$ cat src/rtl/tm1638_pkg.sv
// rtl/tm1638_pkg.sv - shared state type and word-field positions for the TM1638 transmitter
package tm1638_pkg;

    typedef enum logic [2:0] {
        ST_IDLE,
        ST_STB_SETUP,
        ST_BIT_LOW,
        ST_BIT_HIGH,
        ST_HOLD,
        ST_STB_END,
        ST_GAP
    } tm1638_tx_state_t;

    localparam int SOF_BIT  = 17;
    localparam int EOF_BIT  = 16;
    localparam int BYTE_MSB = 7;

    // States whose duration is one TM1638 half-period.
    function automatic logic is_half_period(tm1638_tx_state_t s);
        return s inside {ST_STB_SETUP, ST_BIT_LOW, ST_BIT_HIGH, ST_STB_END};
    endfunction

endpackage

$ cat src/rtl/tm1638_clk_div.sv
// rtl/tm1638_clk_div.sv - loadable down-counter giving a one-cycle tick N cycles after load
module tm1638_clk_div #(
    parameter int WIDTH = 2
) (
    input  logic             clk,
    input  logic             rst_n,
    input  logic             load,
    input  logic [WIDTH-1:0] count,
    output logic             tick
);

    logic [WIDTH-1:0] cnt_q;
    logic [WIDTH-1:0] cnt_d;

    always_comb begin
        cnt_d = cnt_q;
        if (load) begin
            cnt_d = count;
        end else if (cnt_q != '0) begin
            cnt_d = cnt_q - WIDTH'(1);
        end
    end

    always_ff @(posedge clk or negedge rst_n) begin
        if (!rst_n) begin
            cnt_q <= '0;
        end else begin
            cnt_q <= cnt_d;
        end
    end

    // Tick in the last cycle of the loaded interval so the owner leaves on the next edge.
    assign tick = (cnt_q == WIDTH'(1));

endmodule

$ cat src/rtl/tm1638_fifo_tx.sv
// rtl/tm1638_fifo_tx.sv - pops command words from a FIFO and shifts them onto the TM1638 STB/CLK/DIO bus
module tm1638_fifo_tx
    import tm1638_pkg::*;
#(
    parameter int DATA_WIDTH = 18,
    parameter int CLK_DIV    = 4,
    parameter int STB_GAP    = 8
) (
    input  logic                  i_Clk,
    input  logic                  i_Rst_n,
    input  logic                  i_Empty,
    input  logic [DATA_WIDTH-1:0] i_Data,
    output logic                  o_Read,
    output logic                  o_Busy,
    output logic                  o_TM_STB,
    output logic                  o_TM_CLK,
    output logic                  o_TM_DIO
);

    localparam int DIV_W = $clog2(CLK_DIV + 1);
    localparam int GAP_W = $clog2(STB_GAP + 1);

    tm1638_tx_state_t state_q, state_d;
    logic [BYTE_MSB:0] shift_q, shift_d;
    logic              eof_q, eof_d;
    logic [2:0]        bit_cnt_q, bit_cnt_d;
    logic [BYTE_MSB:0] pend_byte_q, pend_byte_d;
    logic              pend_eof_q, pend_eof_d;
    logic              pend_vld_q, pend_vld_d;
    logic              read_q, read_d;
    logic              busy_q, busy_d;
    logic              stb_q, stb_d;
    logic              clk_q, clk_d;
    logic              dio_q, dio_d;

    logic div_load, div_tick;
    logic gap_load, gap_tick;
    logic data_unused;

    assign data_unused = ^i_Data[EOF_BIT-1:BYTE_MSB+1];

    tm1638_clk_div #(.WIDTH(DIV_W)) u_half_div (
        .clk   (i_Clk),
        .rst_n (i_Rst_n),
        .load  (div_load),
        .count (DIV_W'(CLK_DIV)),
        .tick  (div_tick)
    );

    tm1638_clk_div #(.WIDTH(GAP_W)) u_gap_div (
        .clk   (i_Clk),
        .rst_n (i_Rst_n),
        .load  (gap_load),
        .count (GAP_W'(STB_GAP)),
        .tick  (gap_tick)
    );

    always_comb begin
        state_d     = state_q;
        shift_d     = shift_q;
        eof_d       = eof_q;
        bit_cnt_d   = bit_cnt_q;
        pend_byte_d = pend_byte_q;
        pend_eof_d  = pend_eof_q;
        pend_vld_d  = pend_vld_q;
        read_d      = 1'b0;

        case (state_q)
            ST_IDLE: begin
                if (!i_Empty) begin
                    read_d  = 1'b1;
                    shift_d = i_Data[BYTE_MSB:0];
                    eof_d   = i_Data[EOF_BIT];
                    state_d = ST_STB_SETUP;
                end
            end
            ST_STB_SETUP: begin
                if (div_tick) state_d = ST_BIT_LOW;
            end
            ST_BIT_LOW: begin
                if (div_tick) state_d = ST_BIT_HIGH;
            end
            ST_BIT_HIGH: begin
                if (div_tick) begin
                    shift_d   = {1'b0, shift_q[BYTE_MSB:1]};
                    bit_cnt_d = bit_cnt_q + 3'd1;
                    if (bit_cnt_q == 3'd7) begin
                        state_d = eof_q ? ST_STB_END : ST_HOLD;
                    end else begin
                        state_d = ST_BIT_LOW;
                    end
                end
            end
            ST_HOLD: begin
                if (!i_Empty) begin
                    read_d = 1'b1;
                    // A new SOF closes the open frame first; the word waits out the gap.
                    if (i_Data[SOF_BIT]) begin
                        pend_byte_d = i_Data[BYTE_MSB:0];
                        pend_eof_d  = i_Data[EOF_BIT];
                        pend_vld_d  = 1'b1;
                        state_d     = ST_STB_END;
                    end else begin
                        shift_d = i_Data[BYTE_MSB:0];
                        eof_d   = i_Data[EOF_BIT];
                        state_d = ST_BIT_LOW;
                    end
                end
            end
            ST_STB_END: begin
                if (div_tick) state_d = ST_GAP;
            end
            ST_GAP: begin
                if (gap_tick) begin
                    if (pend_vld_q) begin
                        shift_d    = pend_byte_q;
                        eof_d      = pend_eof_q;
                        pend_vld_d = 1'b0;
                        state_d    = ST_STB_SETUP;
                    end else if (!i_Empty) begin
                        // Popping on the gap's last edge keeps STB high for exactly STB_GAP cycles.
                        read_d  = 1'b1;
                        shift_d = i_Data[BYTE_MSB:0];
                        eof_d   = i_Data[EOF_BIT];
                        state_d = ST_STB_SETUP;
                    end else begin
                        state_d = ST_IDLE;
                    end
                end
            end
            default: state_d = ST_IDLE;
        endcase
    end

    always_comb begin
        div_load = (state_d != state_q) && is_half_period(state_d);
        gap_load = (state_d == ST_GAP) && (state_q != ST_GAP);
        stb_d    = (state_d == ST_IDLE) || (state_d == ST_GAP);
        clk_d    = (state_d != ST_BIT_LOW);
        dio_d    = (state_d == ST_BIT_LOW) ? shift_d[0] : dio_q;
        busy_d   = (state_d != ST_IDLE);
    end

    always_ff @(posedge i_Clk or negedge i_Rst_n) begin
        if (!i_Rst_n) begin
            state_q     <= ST_IDLE;
            shift_q     <= '0;
            eof_q       <= 1'b0;
            bit_cnt_q   <= 3'd0;
            pend_byte_q <= '0;
            pend_eof_q  <= 1'b0;
            pend_vld_q  <= 1'b0;
            read_q      <= 1'b0;
            busy_q      <= 1'b0;
            stb_q       <= 1'b1;
            clk_q       <= 1'b1;
            dio_q       <= 1'b1;
        end else begin
            state_q     <= state_d;
            shift_q     <= shift_d;
            eof_q       <= eof_d;
            bit_cnt_q   <= bit_cnt_d;
            pend_byte_q <= pend_byte_d;
            pend_eof_q  <= pend_eof_d;
            pend_vld_q  <= pend_vld_d;
            read_q      <= read_d;
            busy_q      <= busy_d;
            stb_q       <= stb_d;
            clk_q       <= clk_d;
            dio_q       <= dio_d;
        end
    end

    assign o_Read   = read_q;
    assign o_Busy   = busy_q;
    assign o_TM_STB = stb_q;
    assign o_TM_CLK = clk_q;
    assign o_TM_DIO = dio_q;

endmodule

$ cat config.mk
export PLATFORM = ihp-sg13g2
export DESIGN_NAME = tm1638_fifo_tx
export DESIGN_NICKNAME = d
export VERILOG_FILES = /design/src/rtl/tm1638_pkg.sv /design/src/rtl/tm1638_clk_div.sv /design/src/rtl/tm1638_fifo_tx.sv
export SDC_FILE = /design/constraint.sdc
export NUM_CORES = 1
export LEC_CHECK = 0
export ABC_AREA = 1
export BUFFER_PORTS_ARGS = -buffer_cell sg13g2_buf_2
export CAP_MARGIN = 40
export CORE_MARGIN = 24
export CORE_UTILIZATION = 60
export DETAILED_ROUTE_END_ITERATION = 16
export PLACE_DENSITY = 0.84
export SETUP_SLACK_MARGIN = 0.15
export SLEW_MARGIN = 20
export SYNTH_ARGS = -nofsm -noshare
export SYNTH_HDL_FRONTEND = slang
export SYNTH_HIERARCHICAL = 1
export SYNTH_SLANG_ARGS = --single-unit
$ cat constraint.sdc
create_clock -name i_Clk -period 3.3 [get_ports i_Clk]
set_clock_uncertainty 0.2 [all_clocks]
set_input_delay 0.495 -clock i_Clk [delete_from_list [all_inputs] [get_ports i_Clk]]
set_output_delay 0.495 -clock i_Clk [all_outputs]
set_load 0.05 [all_outputs]
$ cat ihp-sg13g2_excerpts/config.mk
# Excerpt of ihp-sg13g2/config.mk
# A value set with ?= is a default, which the design's own settings replace.
export DONT_USE_CELLS += \
sg13g2_lgcp_1 \
sg13g2_sighold \
sg13g2_slgcp_1 \
sg13g2_dfrbp_2
export IO_PLACER_V ?= Metal2
export IO_PLACER_H ?= Metal3
export MIN_ROUTING_LAYER    ?= Metal2
export MAX_ROUTING_LAYER    ?= Metal5
$ cat ihp-sg13g2_excerpts/tech.lef
# Excerpt of ihp-sg13g2/lef/sg13g2_tech.lef
LAYER Metal2
  TYPE ROUTING ;
  DIRECTION VERTICAL ;
  PITCH 0.48 ;
  WIDTH 0.20 ;
END Metal2
LAYER Metal3
  TYPE ROUTING ;
  DIRECTION HORIZONTAL ;
  PITCH 0.42 ;
  WIDTH 0.20 ;
END Metal3
LAYER Metal4
  TYPE ROUTING ;
  DIRECTION VERTICAL ;
  PITCH 0.48 ;
  WIDTH 0.20 ;
END Metal4
LAYER Metal5
  TYPE ROUTING ;
  DIRECTION HORIZONTAL ;
  PITCH 0.42 ;
  WIDTH 0.20 ;
END Metal5
# Excerpt of ihp-sg13g2/lef/sg13g2_stdcell.lef
SITE CoreSite
  CLASS CORE ;
  SIZE 0.48 BY 3.78 ;
END CoreSite
$ cat ihp-sg13g2_excerpts/setRC.tcl
# Excerpt of ihp-sg13g2/setRC.tcl
# kohm/um and pF/um, for estimates until the routed wires are extracted.
set_layer_rc -layer Metal2 -resistance 2.53519E-03 -capacitance 1.69121E-04
set_layer_rc -layer Metal3 -resistance 1.54329E-03 -capacitance 1.82832E-04
set_layer_rc -layer Metal4 -resistance 6.31424E-04 -capacitance 1.66454E-04
set_layer_rc -layer Metal5 -resistance 6.84051E-04 -capacitance 8.57431E-05
set_wire_rc -signal -resistance 2.07259E-03 -capacitance 1.73072E-04
set_wire_rc -clock -resistance 2.48603E-03 -capacitance 1.44812E-04
$ cat ihp-sg13g2_excerpts/cells.lib
/* Excerpt of the cell library that the flow read, with its values unchanged. Cells: for some kinds
   of gate, the type with the most total area after synthesis of the first run. It also covers part
   of the worst setup path after synthesis of the first run. Some of that path's arcs have their
   delay table, with only the index points near the path's slews and loads. Other cells, attributes
   and tables are omitted. */
/* ihp-sg13g2/lib/sg13g2_stdcell_typ_1p20V_25C.lib */
library (sg13g2_stdcell_typ_1p20V_25C) {
  delay_model : table_lookup;
  capacitive_load_unit (1,pf);
  leakage_power_unit : "1pW";
  time_unit : "1ns";
  voltage_unit : "1V";
  input_threshold_pct_fall : 50;
  input_threshold_pct_rise : 50;
  nom_temperature : 25;
  nom_voltage : 1.2;
  output_threshold_pct_fall : 50;
  output_threshold_pct_rise : 50;
  slew_lower_threshold_pct_fall : 20;
  slew_lower_threshold_pct_rise : 20;
  slew_upper_threshold_pct_fall : 80;
  slew_upper_threshold_pct_rise : 80;
  operating_conditions (sg13g2_stdcell_typ_1p20V_25C) {
    process : 1;
    temperature : 25;
    voltage : 1.2;
  }
  lu_table_template (TIMING_DELAY_7x7ds1) {
    variable_1 : input_net_transition;
    variable_2 : total_output_net_capacitance;
  }
  cell (sg13g2_buf_2) {
    area : 9.072;
    pin (X) {
      direction : "output";
      function : "A";
      timing () {
        related_pin : "A";
        timing_sense : positive_unate;
        timing_type : combinational;
        cell_rise (TIMING_DELAY_7x7ds1) {
          index_1 ("0.0186, 0.0966");
          index_2 ("0.001, 0.0468, 0.078");
          values ( \
            "0.0560683, 0.126202, 0.169967", \
            "0.0935084, 0.164723, 0.20844" \
          );
        }
      }
    }
    pin (A) {
      direction : "input";
      capacitance : 0.00261926;
    }
  }
  cell (sg13g2_dfrbpq_1) {
    area : 48.9888;
    cell_leakage_power : 510.516;
    pin (Q) {
      direction : "output";
      function : "IQ";
    }
    pin (CLK) {
      direction : "input";
      capacitance : 0.00276968;
    }
    pin (D) {
      direction : "input";
      capacitance : 0.00141962;
    }
    pin (RESET_B) {
      direction : "input";
      capacitance : 0.00508666;
    }
    ff (IQ,IQN) {
      clear : "RESET_B'";
      clocked_on : "CLK";
      next_state : "D";
    }
  }
  cell (sg13g2_inv_1) {
    area : 5.4432;
    cell_leakage_power : 63.0032;
    pin (Y) {
      direction : "output";
      function : "!(A)";
      timing () {
        related_pin : "A";
        timing_sense : negative_unate;
        timing_type : combinational;
        cell_fall (TIMING_DELAY_7x7ds1) {
          index_1 ("0.0186, 0.0966, 0.174");
          index_2 ("0.001, 0.0234");
          values ( \
            "0.0198838, 0.0721482", \
            "0.0396842, 0.11785", \
            "0.0504068, 0.151895" \
          );
        }
      }
    }
    pin (A) {
      direction : "input";
      capacitance : 0.00286745;
    }
  }
  cell (sg13g2_nand2_1) {
    area : 7.2576;
    cell_leakage_power : 81.2456;
    pin (Y) {
      direction : "output";
      function : "!(A*B)";
      timing () {
        related_pin : "A";
        timing_sense : negative_unate;
        timing_type : combinational;
        cell_fall (TIMING_DELAY_7x7ds1) {
          index_1 ("0.0186, 0.0966, 0.174");
          index_2 ("0.001, 0.0234");
          values ( \
            "0.0301493, 0.124142", \
            "0.0529312, 0.165599", \
            "0.0657727, 0.201198" \
          );
        }
      }
    }
    pin (A) {
      direction : "input";
      capacitance : 0.00288593;
    }
    pin (B) {
      direction : "input";
      capacitance : 0.00297812;
    }
  }
  cell (sg13g2_nand3_1) {
    area : 9.072;
    pin (Y) {
      direction : "output";
      function : "!(A*B*C)";
      timing () {
        related_pin : "B";
        timing_sense : negative_unate;
        timing_type : combinational;
        cell_fall (TIMING_DELAY_7x7ds1) {
          index_1 ("0.0186, 0.0966");
          index_2 ("0.001, 0.0234");
          values ( \
            "0.0533148, 0.188643", \
            "0.0793009, 0.223065" \
          );
        }
      }
    }
    pin (A) {
      direction : "input";
      capacitance : 0.00287977;
    }
    pin (B) {
      direction : "input";
      capacitance : 0.00300949;
    }
    pin (C) {
      direction : "input";
      capacitance : 0.00297917;
    }
  }
  cell (sg13g2_nor2_1) {
    area : 7.2576;
    cell_leakage_power : 82.9235;
    pin (Y) {
      direction : "output";
      function : "!(A+B)";
    }
    pin (A) {
      direction : "input";
      capacitance : 0.00304068;
    }
    pin (B) {
      direction : "input";
      capacitance : 0.00291906;
    }
  }
  cell (sg13g2_nor2_2) {
    area : 10.8864;
    pin (Y) {
      direction : "output";
      function : "!(A+B)";
      timing () {
        related_pin : "B";
        timing_sense : negative_unate;
        timing_type : combinational;
        cell_rise (TIMING_DELAY_7x7ds1) {
          index_1 ("0.0966, 0.174");
          index_2 ("0.001, 0.0234");
          values ( \
            "0.0515849, 0.133242", \
            "0.062146, 0.161613" \
          );
        }
      }
    }
    pin (A) {
      direction : "input";
      capacitance : 0.00580332;
    }
    pin (B) {
      direction : "input";
      capacitance : 0.00560432;
    }
  }
  cell (sg13g2_nor2b_1) {
    area : 9.072;
    pin (Y) {
      direction : "output";
      function : "!(A+!B_N)";
      timing () {
        related_pin : "A";
        timing_sense : negative_unate;
        timing_type : combinational;
        cell_rise (TIMING_DELAY_7x7ds1) {
          index_1 ("0.0186, 0.0966");
          index_2 ("0.001, 0.0234");
          values ( \
            "0.035322, 0.168088", \
            "0.0582541, 0.20336" \
          );
        }
      }
    }
    pin (A) {
      direction : "input";
      capacitance : 0.00292348;
    }
    pin (B_N) {
      direction : "input";
      capacitance : 0.00226593;
    }
  }
}
# The excerpt's cells in the synthesized netlist of the first run
# synth_cells_by_type
lib_cell	count	area_um2
dfrbpq_1	37	1812.6
nand2_1	57	413.7
nand3_1	29	263.1
inv_1	24	130.6
nor2_1	17	123.4
nor2b_1	10	90.7
nor2_2	6	65.3
buf_2	2	18.1
other types (18)	58	678.3
all cells	240	3595.8

# Cell delays on the worst setup path before layout of the first run
# Ideal clock, no wire load.
# synth_launch
path_type	input port to flip-flop
port_arrival_ns	0.4950
# synth_arcs
lib_cell	pins	edge_in_out	input_slew_ns	fanout	output_load_pF	cell_delay_ns
buf_8	A to X	rise to rise	0.0000	9	0.0281	0.0574
inv_1	A to Y	rise to fall	0.0266	6	0.0173	0.0620
nand3_1	B to Y	fall to rise	0.0590	1	0.0027	0.0491
buf_2	A to X	rise to rise	0.0359	6	0.0242	0.1000
nand3_1	B to Y	rise to fall	0.0605	1	0.0028	0.0788
nor2b_1	A to Y	fall to rise	0.0531	4	0.0117	0.1114
nand2_1	A to Y	rise to fall	0.1178	1	0.0029	0.0666
nand3_1	B to Y	fall to rise	0.0474	1	0.0029	0.0457
nand2_1	A to Y	rise to fall	0.0349	6	0.0195	0.1158
nor2_2	B to Y	fall to rise	0.1206	2	0.0089	0.0856
nand2_2	B to Y	rise to fall	0.0713	2	0.0051	0.0593
nor2b_1	B_N to Y	fall to fall	0.0344	1	0.0014	0.0668
# synth_capture
arrival_time_ns	1.3934
required_ns	2.9824
slack_ns	1.5890

==> results.yml, run 1 <==
timing:
  slew_headroom_pct: 87.3
  slew_viol_final: 0
  tns_ns: 0
  max_freq_mhz: 546
  whs_ns: 0.0797
  finalSetupViolations: 0
  rsz0062_at_grt: "false"
  fin_crit_ns: 1.83
  fin_crit_sh_pct: 55.5
  tightest_slew_ns: 0.318
  hold_viol: 0
  setup_ws_ns: 1.47
  drv_fanout: 0
setup_path:
  cp.arrival_ns: 1.74
  critPathMaxFanout: 8
  r2r-start: "state_q[0]"
  r2r_cells: 11
  critPathLaunchType: "flip-flop"
  cp-startpoint: "state_q[0]"
  end_kind: "flip-flop"
  worstPathRequired_ns: 3.20
  crit_end: "u_half_div/cnt_q[1]"
  r2r_slack_ns: 1.47
  critPathKind: "flip-flop to flip-flop"
  reg2reg_to: "u_half_div/cnt_q[1]"
cts:
  numCtsBuffers: 9
  clk_latency_ns: 0.22
  post_cts_resized: 0
  postCtsSetupRepairBufs: 0
  cts_hold_buf: 0
  clkSlewWorstSetupHoldPaths_ns: 0.04
  cts_tree: "done"
  htreeDepth: 3
  cts_root_buf: "buf_4"
  cts.sinks: 37
  cts_max_path_buffers: 2
floorplan:
  die_w_um: 125
  start_util_pct: 64.8
  coreArea_mm2: 0.00555
  n_tap_cell: 0
  rows: 19
  fp.dieArea_mm2: 0.0157
  pin_count: 26
  die_height_um: 125
grt:
  antenna_found_initial: 0
  grt-ovfl-total: 0
  grtUsageTotal_pct: 5.18
  grt_pass1_vias: 1606
  grt_max_degree: 9
  grt_pass1_wl_um: 9190
synthesis:
  ys.warnings.count: 5
  synth.avg_cell_area_um2: 15.0
  synth.distinct_cells: 26
  ys_ff_latch: 37
  synthCells: 240
  ys_seq_area_share_pct: 50.4
  syn_area_mm2: 0.00360
min_path:
  hp-class: "flip-flop to flip-flop"
  min_path_cells: 1
finish:
  design_area_mm2: 0.00391
  drive_above_1_share_pct: 13.7
  syn_to_final_growth_pct: 8.73
  final_core_util_pct: 70.4
  antenna_cells: 0
  multi_input_area_mm2: 0.00153
  nets: 298
  nFillCells: 277
  seqCellArea_mm2: 0.00181
place:
  dp_worst_setup_slack_ns: 1.35
  gp_congestion: 0.472
  port_buffers: 17
  place_area_mm2: 0.00376
  dp_hpwl_um: 4310
routing:
  top_layer_used: "Metal4"
  vias_per_cell: 5.64
  wl_metal4_um: 127
  wl_um: 5460
  drt-metal2-wl_um: 2890
  first_pass_iters: 4
  drc: 0
  wl_per_cell_um: 19.6
  drtIter0Drc: 107
  drtAntennaViolNets: 0
  wl_metal3_um: 2440
  num_vias: 1567
flow_run:
  drv_cap: 0
power:
  power_density_mw_per_mm2: 381
  max-vdd-ir-drop_uv: 3080
  p_leak_nw: 121
run_status:
  status: "complete, no violations"
==> power breakdown <==
part / switching, mW / internal (mW)
clock: 0.100 / 0.103
sequential: 0.0532 / 0.793
combinational: 0.271 / 0.171
==> final cells by class <==
cell class,instances,share of cell area (%)
clock buffer,9,3.34
clock inverter,3,0.418
inverter,26,3.81
multi-input combinational,170,39.2
sequential,37,46.4
tie,7,1.30
timing repair buffer,26,5.61
==> registers in the layout, indices dropped and copies added (netlist names), 3 cells and up <==
signal and cells:
shift_q 8, u_half_div/cnt_q 3, u_gap_div/cnt_q 4, state_q 3, pend_byte_q 8, bit_cnt_q 3
==> cell usage after synthesis <==
library cell | number | area [um2]
mux2_1 | 6 | 109
xor2_1 | 2 | 29.0
a22oi_1 | 8 | 86.8
tielo | 1 | 7.26
dfrbpq_1 | 37 | 1810
nor2b_1 | 10 | 90.7
nand3_1 | 29 | 263
nor3_2 | 1 | 16.3
inv_2 | 1 | 7.26
nand2b_1 | 4 | 36.3
nor4_1 | 1 | 10.9
nor3_1 | 2 | 18.1
nand2_1 | 57 | 414
tiehi | 1 | 7.26
inv_1 | 24 | 131
buf_8 | 3 | 70.8
xnor2_1 | 3 | 43.5
nand2_2 | 2 | 21.8
and2_1 | 4 | 36.3
a21oi_1 | 6 | 54.4
nor2_1 | 17 | 123
inv_4 | 1 | 10.9
nor2b_2 | 1 | 12.7
nor2_2 | 6 | 65.3
o21ai_1 | 11 | 99.8
buf_2 | 2 | 18.1
==> per-layer routing <==
layer,vias to the layer above,track usage (%)
Metal1,869,-
Metal3,26,8.33
Metal5,-,0
Metal2,672,12.9
Metal4,0,0
==> through the flow <==
stage | cells | power, mW
3_5_place_dp | 266 | 1.29
4_1_cts | 278 | 1.50
6_report | 278 | 1.49
5_1_grt | 278 | 1.58
2_1_floorplan | 245 | 1.20
3_3_place_gp | 266 | 1.28
==> layout by cell type (no fill, tap or decap) <==
cell type,instances
nor2_1,17
xnor2_1,3
buf_2,17
tiehi,2
inv_2,1
dfrbpq_1,37
inv_1,27
nor2_2,6
nand2b_1,4
mux2_1,6
nor3_2,1
nand2_2,2
buf_1,9
nor3_1,2
and2_1,4
a22oi_1,8
o21ai_1,11
nand2_1,57
inv_4,1
buf_4,9
nor4_1,1
nor2b_2,1
tielo,5
a21oi_1,6
nor2b_1,10
xor2_1,2
nand3_1,29
==> worst min-delay path by stage <==
| stage | startpoint | endpoint | slack, ns |
|---|---|---|---|
| 3_3_place_gp | bit_cnt_q[2] | bit_cnt_q[2] | 0.07 |
| 6_report | bit_cnt_q[2] | bit_cnt_q[2] | 0.08 |
| 5_1_grt | pend_eof_q | pend_eof_q | 0.11 |
| 3_5_place_dp | bit_cnt_q[2] | bit_cnt_q[2] | 0.07 |
| 2_1_floorplan | bit_cnt_q[2] | bit_cnt_q[2] | 0.06 |
| 4_1_cts | bit_cnt_q[2] | bit_cnt_q[2] | 0.08 |
==> cells by family after synthesis <==
logic type             Yosys count  share of synthesized area [%]
AO/OA/AOI/OAI                   25                           6.70
XOR/XNOR                         5                           2.02
multiplexers                     6                           3.03
buffers and inverters           31                           6.61
flip-flops                      37                           50.4
AND/OR/NAND/NOR                134                           30.8
other                            2                          0.404
==> critical path, stage by stage (launching register included) <==
cell	delay, ns
dfrbpq_1	0.22
buf_1	0.15
nor3_2	0.18
nand3_1	0.30
nand3_1	0.15
nand2_1	0.09
nand3_1	0.05
nand2_1	0.14
nor2_2	0.10
nand2_2	0.07
nand2_1	0.04
nor2_1	0.03
Power figures use the tool's default switching activity.
==> inputs of run 2 (changes only) <==
- ABC_AREA: 1 -> 0
- CORE_UTILIZATION: 60 -> 52
- PLACE_DENSITY: 0.84 -> 0.77
- clock period: 3.3 -> 1.55 ns (I/O delays scaled with it)
==> run 2 against run 1 <==
Compared with the run above: the flow now finishes with violations (negative setup slack); synthesized cell count fell by 16%; utilization shrank 2.3 points; setup slack worse by 1.7 ns; routed wire length grew 12%; sequential share of layout area fell by 5.3 points; largest power group unchanged.
==> results.yml, run 2 <==
floorplan:
  rows: 21
  n_tap_cell: 0
  fp.dieArea_mm2: 0.0170
  pin_count: 26
  start_util_pct: 54.3
  die_w_um: 131
  coreArea_mm2: 0.00652
  die_height_um: 131
setup_path:
  cp_common_cell: "a221oi_1"
  worstPathRequired_ns: 1.46
  critPathLaunchType: "flip-flop"
  crit_chain: "nor2_2 > and2_2 > and4_1 > buf_1 > a221oi_1 > a21o_2 > and2_1 > mux2_1 > a221oi_1 > buf_2 > nor3_1 > a21o_1"
  r2r_cells: 12
  cp-startpoint: "u_half_div/cnt_q[2]"
  cp.arrival_ns: 1.68
  slowest_stage: "dfrbpq_2"
  critPathMaxFanout: 6
  critPathKind: "flip-flop to flip-flop"
  r2r-start: "u_half_div/cnt_q[2]"
  end_kind: "flip-flop"
  slowest_delay_ns: 0.19
finish:
  layout_common_cells: "buf_1, dfrbpq_1, buf_2"
  stdcell_count: 303
  drive_above_1_share_pct: 22.1
  final_common_cell: "buf_1"
  syn_to_final_growth_pct: 25.4
  top_regs: "pend_byte_q: 8 flops, shift_q: 8 flops, u_gap_div/cnt_q: 4 flops"
  nets: 319
  design_area_mm2: 0.00444
  antenna_cells: 0
cts:
  cts.sinks: 37
  clk_latency_ns: 0.22
  clkSlewWorstSetupHoldPaths_ns: 0.04
  cts_tree: "done"
  htreeDepth: 3
  cts_root_buf: "buf_4"
  numCtsBuffers: 9
  cts_max_path_buffers: 2
grt:
  antenna_found_initial: 0
  grt-ovfl-total: 0
  grtUsageTotal_pct: 5.07
  grt_pass1_vias: 1792
  grt_max_degree: 9
  grt_pass1_wl_um: 10100
flow_run:
  drv_cap: 0
place:
  place_area_mm2: 0.00407
  dp_hpwl_um: 4600
  port_buffers: 17
  gp_congestion: 0.479
  placed_cells: 276
power:
  power_density_mw_per_mm2: 709
  p_leak_nw: 156
  max-vdd-ir-drop_uv: 6870
timing:
  slew_headroom_pct: 91.1
  hold_viol: 0
  tightest_slew_ns: 0.224
  finalSetupViolations: 5
  fin_crit_ns: 1.77
  rsz0062_at_grt: "true"
  slew_viol_final: 0
  max_freq_mhz: 564
  fin_crit_sh_pct: 114
  drv_fanout: 0
  setup_ws_ns: -0.223
routing:
  drc: 0
  drtIter0Drc: 90
  num_vias: 1720
  wl_per_cell_um: 20.2
  vias_per_cell: 5.68
  first_pass_iters: 4
  wl_um: 6120
  drtAntennaViolNets: 0
synthesis:
  synth.distinct_cells: 33
  syn_area_mm2: 0.00354
  synth.avg_cell_area_um2: 17.5
  ys.warnings.count: 5
  yosysTopAreaCellShare_pct: 51.2
  synth_ff_type: "dfrbpq_1"
  synth_top_area_cell: "dfrbpq_1"
  synth_area_leaders: "dfrbpq_1, mux2_1, o21ai_1"
  synth.top_cells.by_count: "dfrbpq_1, inv_1, o21ai_1"
  ys_seq_area_share_pct: 51.2
  ys_ff_latch: 37
  synth.most_common_cell: "dfrbpq_1"
  synthCells: 202
run_status:
  status: "complete, but fails checks"
  violations: "negative setup slack"
min_path:
  min_from: "i_Data[2]"
  hp-class: "input port to flip-flop"
  min_path_cells: 2
## run 2: cell types whose count changed in the layout (fill, tap and decap cells not counted), moves of 7 or more
| cell | change |
|---|---|
| buf_1 | +47 |
| o21ai_1 | +8 |
| nand3_1 | -25 |
| mux2_1 | +7 |
| nand2_1 | -49 |
| nor2_1 | -12 |
| a221oi_1 | +9 |
| buf_2 | +13 |
## run 2: final cells by class
| class | instances | area, um2 |
|---|---|---|
| clock buffers | 13 | 160 |
| clock inverters | 3 | 16.3 |
| fillers | 316 | 2080 |
| inverters | 20 | 109 |
| multi-input cells | 134 | 1500 |
| flip-flops and latches | 37 | 1820 |
| tie cells | 7 | 50.8 |
| repair buffers | 89 | 782 |
## run 2: metal layers
layer   track usage, %  vias up  wire, um
Metal1               -      919         -
Metal4               0        0       172
Metal3            8.13       45      2670
Metal2            12.7      756      3280
Metal5               0        -         0
## run 2: worst paths after layout
path | end | slack, ns
min in group asynchronous | shift_q[5] | 0.05
worst max-delay path | u_half_div/cnt_q[0] | -0.22
max in group asynchronous | u_gap_div/cnt_q[0] | 0.67
worst min-delay path | pend_byte_q[2] | 0.02
worst min register to register | bit_cnt_q[2] | 0.09
worst max register to register | u_half_div/cnt_q[0] | -0.22
## run 2: cells by family (layout without fill, tap and decap cells)
kind of cell | count (synthesis) | count (layout) | synth area share [%]
AND/OR/NAND/NOR | 66 | 66 | 17.4
AO/OA/AOI/OAI | 52 | 52 | 15.7
flip-flops | 37 | 37 | 51.2
buffers and inverters | 29 | 125 | 7.33
multiplexers | 13 | 13 | 6.66
XOR/XNOR | 3 | 3 | 1.23
other | 2 | 7 | 0.410
## run 2: worst max-delay path: cells and delay by family, from the launching register on
| kind | cells | cell delay, ns |
|---|---|---|
| AND/OR/NAND/NOR | 5 | 0.47 |
| AO/OA/AOI/OAI | 4 | 0.47 |
| buffers and inverters | 2 | 0.22 |
| flip-flops | 1 | 0.19 |
| multiplexers | 1 | 0.11 |
## run 2: power by group
part	internal (mW)	total, mW	switching [mW]
sequential	1.63	1.71	0.0820
clock	0.247	0.468	0.220
combinational	0.458	0.966	0.508
## run 2: timing repair
| item | 4_1_cts | 5_1_grt |
|---|---|---|
| gates cloned | 0 | 0 |
| pin swaps | 7 | 5 |
| setup buffers | 4 | 5 |
| endpoints found under the setup margin | 28 | 31 |
| hold buffers | 0 | 2 |
| hold endpoints to repair | 0 | 2 |
| resized for setup | 16 | 6 |
## run 2: stage by stage
step           total power [mW]  utilization [%]  worst slack [ns]  TNS (ns)  hold WS (ns)
4_1_cts                    3.15             66.7            -0.229    -0.663       0.00539
2_1_floorplan              2.35                -            -0.223    -0.597        0.0589
6_report                   3.15             68.1            -0.223    -0.653        0.0184
3_3_place_gp               2.60             62.5            -0.206    -0.578        0.0737
3_5_place_dp               2.63             62.5            -0.232    -0.707        0.0748
5_1_grt                    3.33             68.1            -0.376     -1.90       0.00345
==> inputs of run 3 (changes only) <==
- ABC_AREA: 0 -> 1
==> run 3 against run 2 <==
Compared with the run above: the run still ends with negative setup slack unresolved; critical endpoint is now u_half_div/cnt_q[1]; utilization fell by 0.21 points; die area grew 1.0%; critical path depth is 1 higher; hold slack got worse by 0.0065 ns; global-route usage is essentially flat; sequential cell count unchanged; register-to-register slack gained 0.22 ns; combinational power rose by 30%; non-clock buffer count fell by 19.
==> results.yml, run 3 (synthesized netlist as in run 1, its figures left out) <==
setup_path:
  slowest_stage: "dfrbpq_2"
  cp.arrival_ns: 1.46
  crit_chain: "nor2_2 > and2_2 > buf_1 > xor2_1 > nand2_1 > nor2b_1 > nand3_1 > nand3_1 > nand2_2 > buf_2 > nand2b_1 > nand2_1 > nor2_1"
  critPathMaxFanout: 4
  critPathKind: "flip-flop to flip-flop"
  slowest_delay_ns: 0.19
  critPathLaunchType: "flip-flop"
  end_kind: "flip-flop"
  worstPathRequired_ns: 1.46
  r2r_cells: 13
cts:
  cts_root_buf: "buf_4"
  clk_latency_ns: 0.22
  cts.sinks: 37
  cts_tree: "done"
  cts_max_path_buffers: 2
  clkSlewWorstSetupHoldPaths_ns: 0.04
  htreeDepth: 3
  numCtsBuffers: 9
timing:
  hold_viol: 0
  drv_fanout: 0
  finalSetupViolations: 1
  fin_crit_sh_pct: 100
  tightest_slew_ns: 0.195
  whs_ns: 0.0119
  rsz0062_at_grt: "true"
  max_freq_mhz: 645
  setup_ws_ns: -0.0000990
  slew_headroom_pct: 92.2
  fin_crit_ns: 1.55
  slew_viol_final: 0
floorplan:
  die_w_um: 131
  coreArea_mm2: 0.00659
  start_util_pct: 54.6
  rows: 21
  pin_count: 26
  fp.dieArea_mm2: 0.0172
  n_tap_cell: 0
  die_height_um: 131
place:
  dp_hpwl_um: 4580
  gp_congestion: 0.460
  port_buffers: 17
min_path:
  min_path_cells: 3
  hp-class: "input port to flip-flop"
finish:
  multi_input_area_mm2: 0.00161
  nFillCells: 331
  final_common_cell: "nand2_1"
  nets: 342
  seqCellArea_mm2: 0.00183
  syn_to_final_growth_pct: 24.5
  antenna_cells: 0
  layout_common_cells: "nand2_1, buf_1, dfrbpq_1"
  drive_above_1_share_pct: 24.2
  top_regs: "pend_byte_q: 8 flops, shift_q: 8 flops, u_gap_div/cnt_q: 4 flops"
grt:
  grt-ovfl-total: 0
  grtUsageTotal_pct: 5.08
  grt_pass1_wl_um: 10100
  antenna_found_initial: 0
  grt_max_degree: 9
  grt_pass1_vias: 1773
routing:
  drtAntennaViolNets: 0
  wl_per_cell_um: 19.1
  wl_metal4_um: 160
  wl_metal3_um: 2630
  wl_um: 6240
  drc: 0
  vias_per_cell: 5.37
  drt-metal2-wl_um: 3440
  first_pass_iters: 4
  drtIter0Drc: 80
  num_vias: 1749
power:
  p_leak_nw: 157
  max-vdd-ir-drop_uv: 6920
  power_mw: 3.56
  power_density_mw_per_mm2: 795
run_status:
  status: "complete, but fails checks"
  violations: "negative setup slack"
flow_run:
  drv_cap: 0
==> run 3: cell count changes in the layout (fill, tap and decap cells not counted), moves of 5 or more <==
cell	before	now
buf_1	56	41
buf_2	30	22
nand2_1	8	46
nor2_2	5	14
and2_1	8	3
a221oi_1	9	0
o21ai_1	19	11
a21oi_1	11	6
nand3_1	4	29
mux2_1	13	6
nand2_2	1	13
==> run 3: metrics by stage <==
stage | setup WS, ns | cells | utilization (%) | TNS [ns] | cell area (um2)
6_report | -0.0000990 | 326 | 67.9 | -0.0000990 | 4480
5_1_grt | -0.143 | 326 | 67.9 | -0.340 | 4480
4_1_cts | 0.0104 | 309 | 64.0 | 0 | 4220
3_5_place_dp | -0.0206 | 284 | 59.9 | -0.0329 | 3950
3_3_place_gp | 0.0267 | 284 | 59.9 | 0 | 3950
2_1_floorplan | 0.156 | 245 | - | 0 | 3660
==> run 3: report_power, final <==
group,internal (mW),switching [mW]
sequential,1.70,0.124
clock,0.247,0.224
combinational,0.571,0.691
==> run 3: routing by layer <==
layer / global-route usage [%] / up-vias / part of all wire, %
Metal1: - / 969 / -
Metal2: 12.9 / 747 / 55
Metal3: 7.93 / 33 / 42
Metal4: 0 / 0 / 2.6
Metal5: 0 / - / 0
==> run 3: cell type report <==
class                   count  share of cell area [%]
clock buffers              13                    3.57
clock inverters             3                   0.365
inverters                  26                    3.45
multi-input cells         170                    36.0
flip-flops and latches     37                    40.8
tie cells                   7                    1.13
repair buffers             70                    14.7
==> run 3: critical path: cells and delay by family (launching register included) <==
| family | cells | cell delay, ns |
|---|---|---|
| xor gates and xnor gates | 1 | 0.06 |
| buffers and inverters | 2 | 0.18 |
| DFF | 1 | 0.19 |
| and+or+nand+nor | 10 | 0.82 |
==> run 3: worst paths after layout <==
check                                       to  slack, ns                 from
setup reg to reg           u_half_div/cnt_q[1]    -0.0001  u_half_div/cnt_q[1]
min in group asynchronous       pend_byte_q[6]       0.04              i_Rst_n
max in group asynchronous               o_Read       0.75              i_Rst_n
setup / recovery           u_half_div/cnt_q[1]    -0.0001  u_half_div/cnt_q[1]
hold reg to reg                   bit_cnt_q[2]       0.09         bit_cnt_q[2]
hold / removal                  pend_byte_q[1]       0.01            i_Data[1]
==> run 3: timing repair <==
action	4_1_cts	5_1_grt
gates resized for setup	7	26
setup buffers	8	12
hold endpoints to repair	2	6
endpoints found under the setup margin	18	23
pin swaps	8	13
hold buffers	1	5
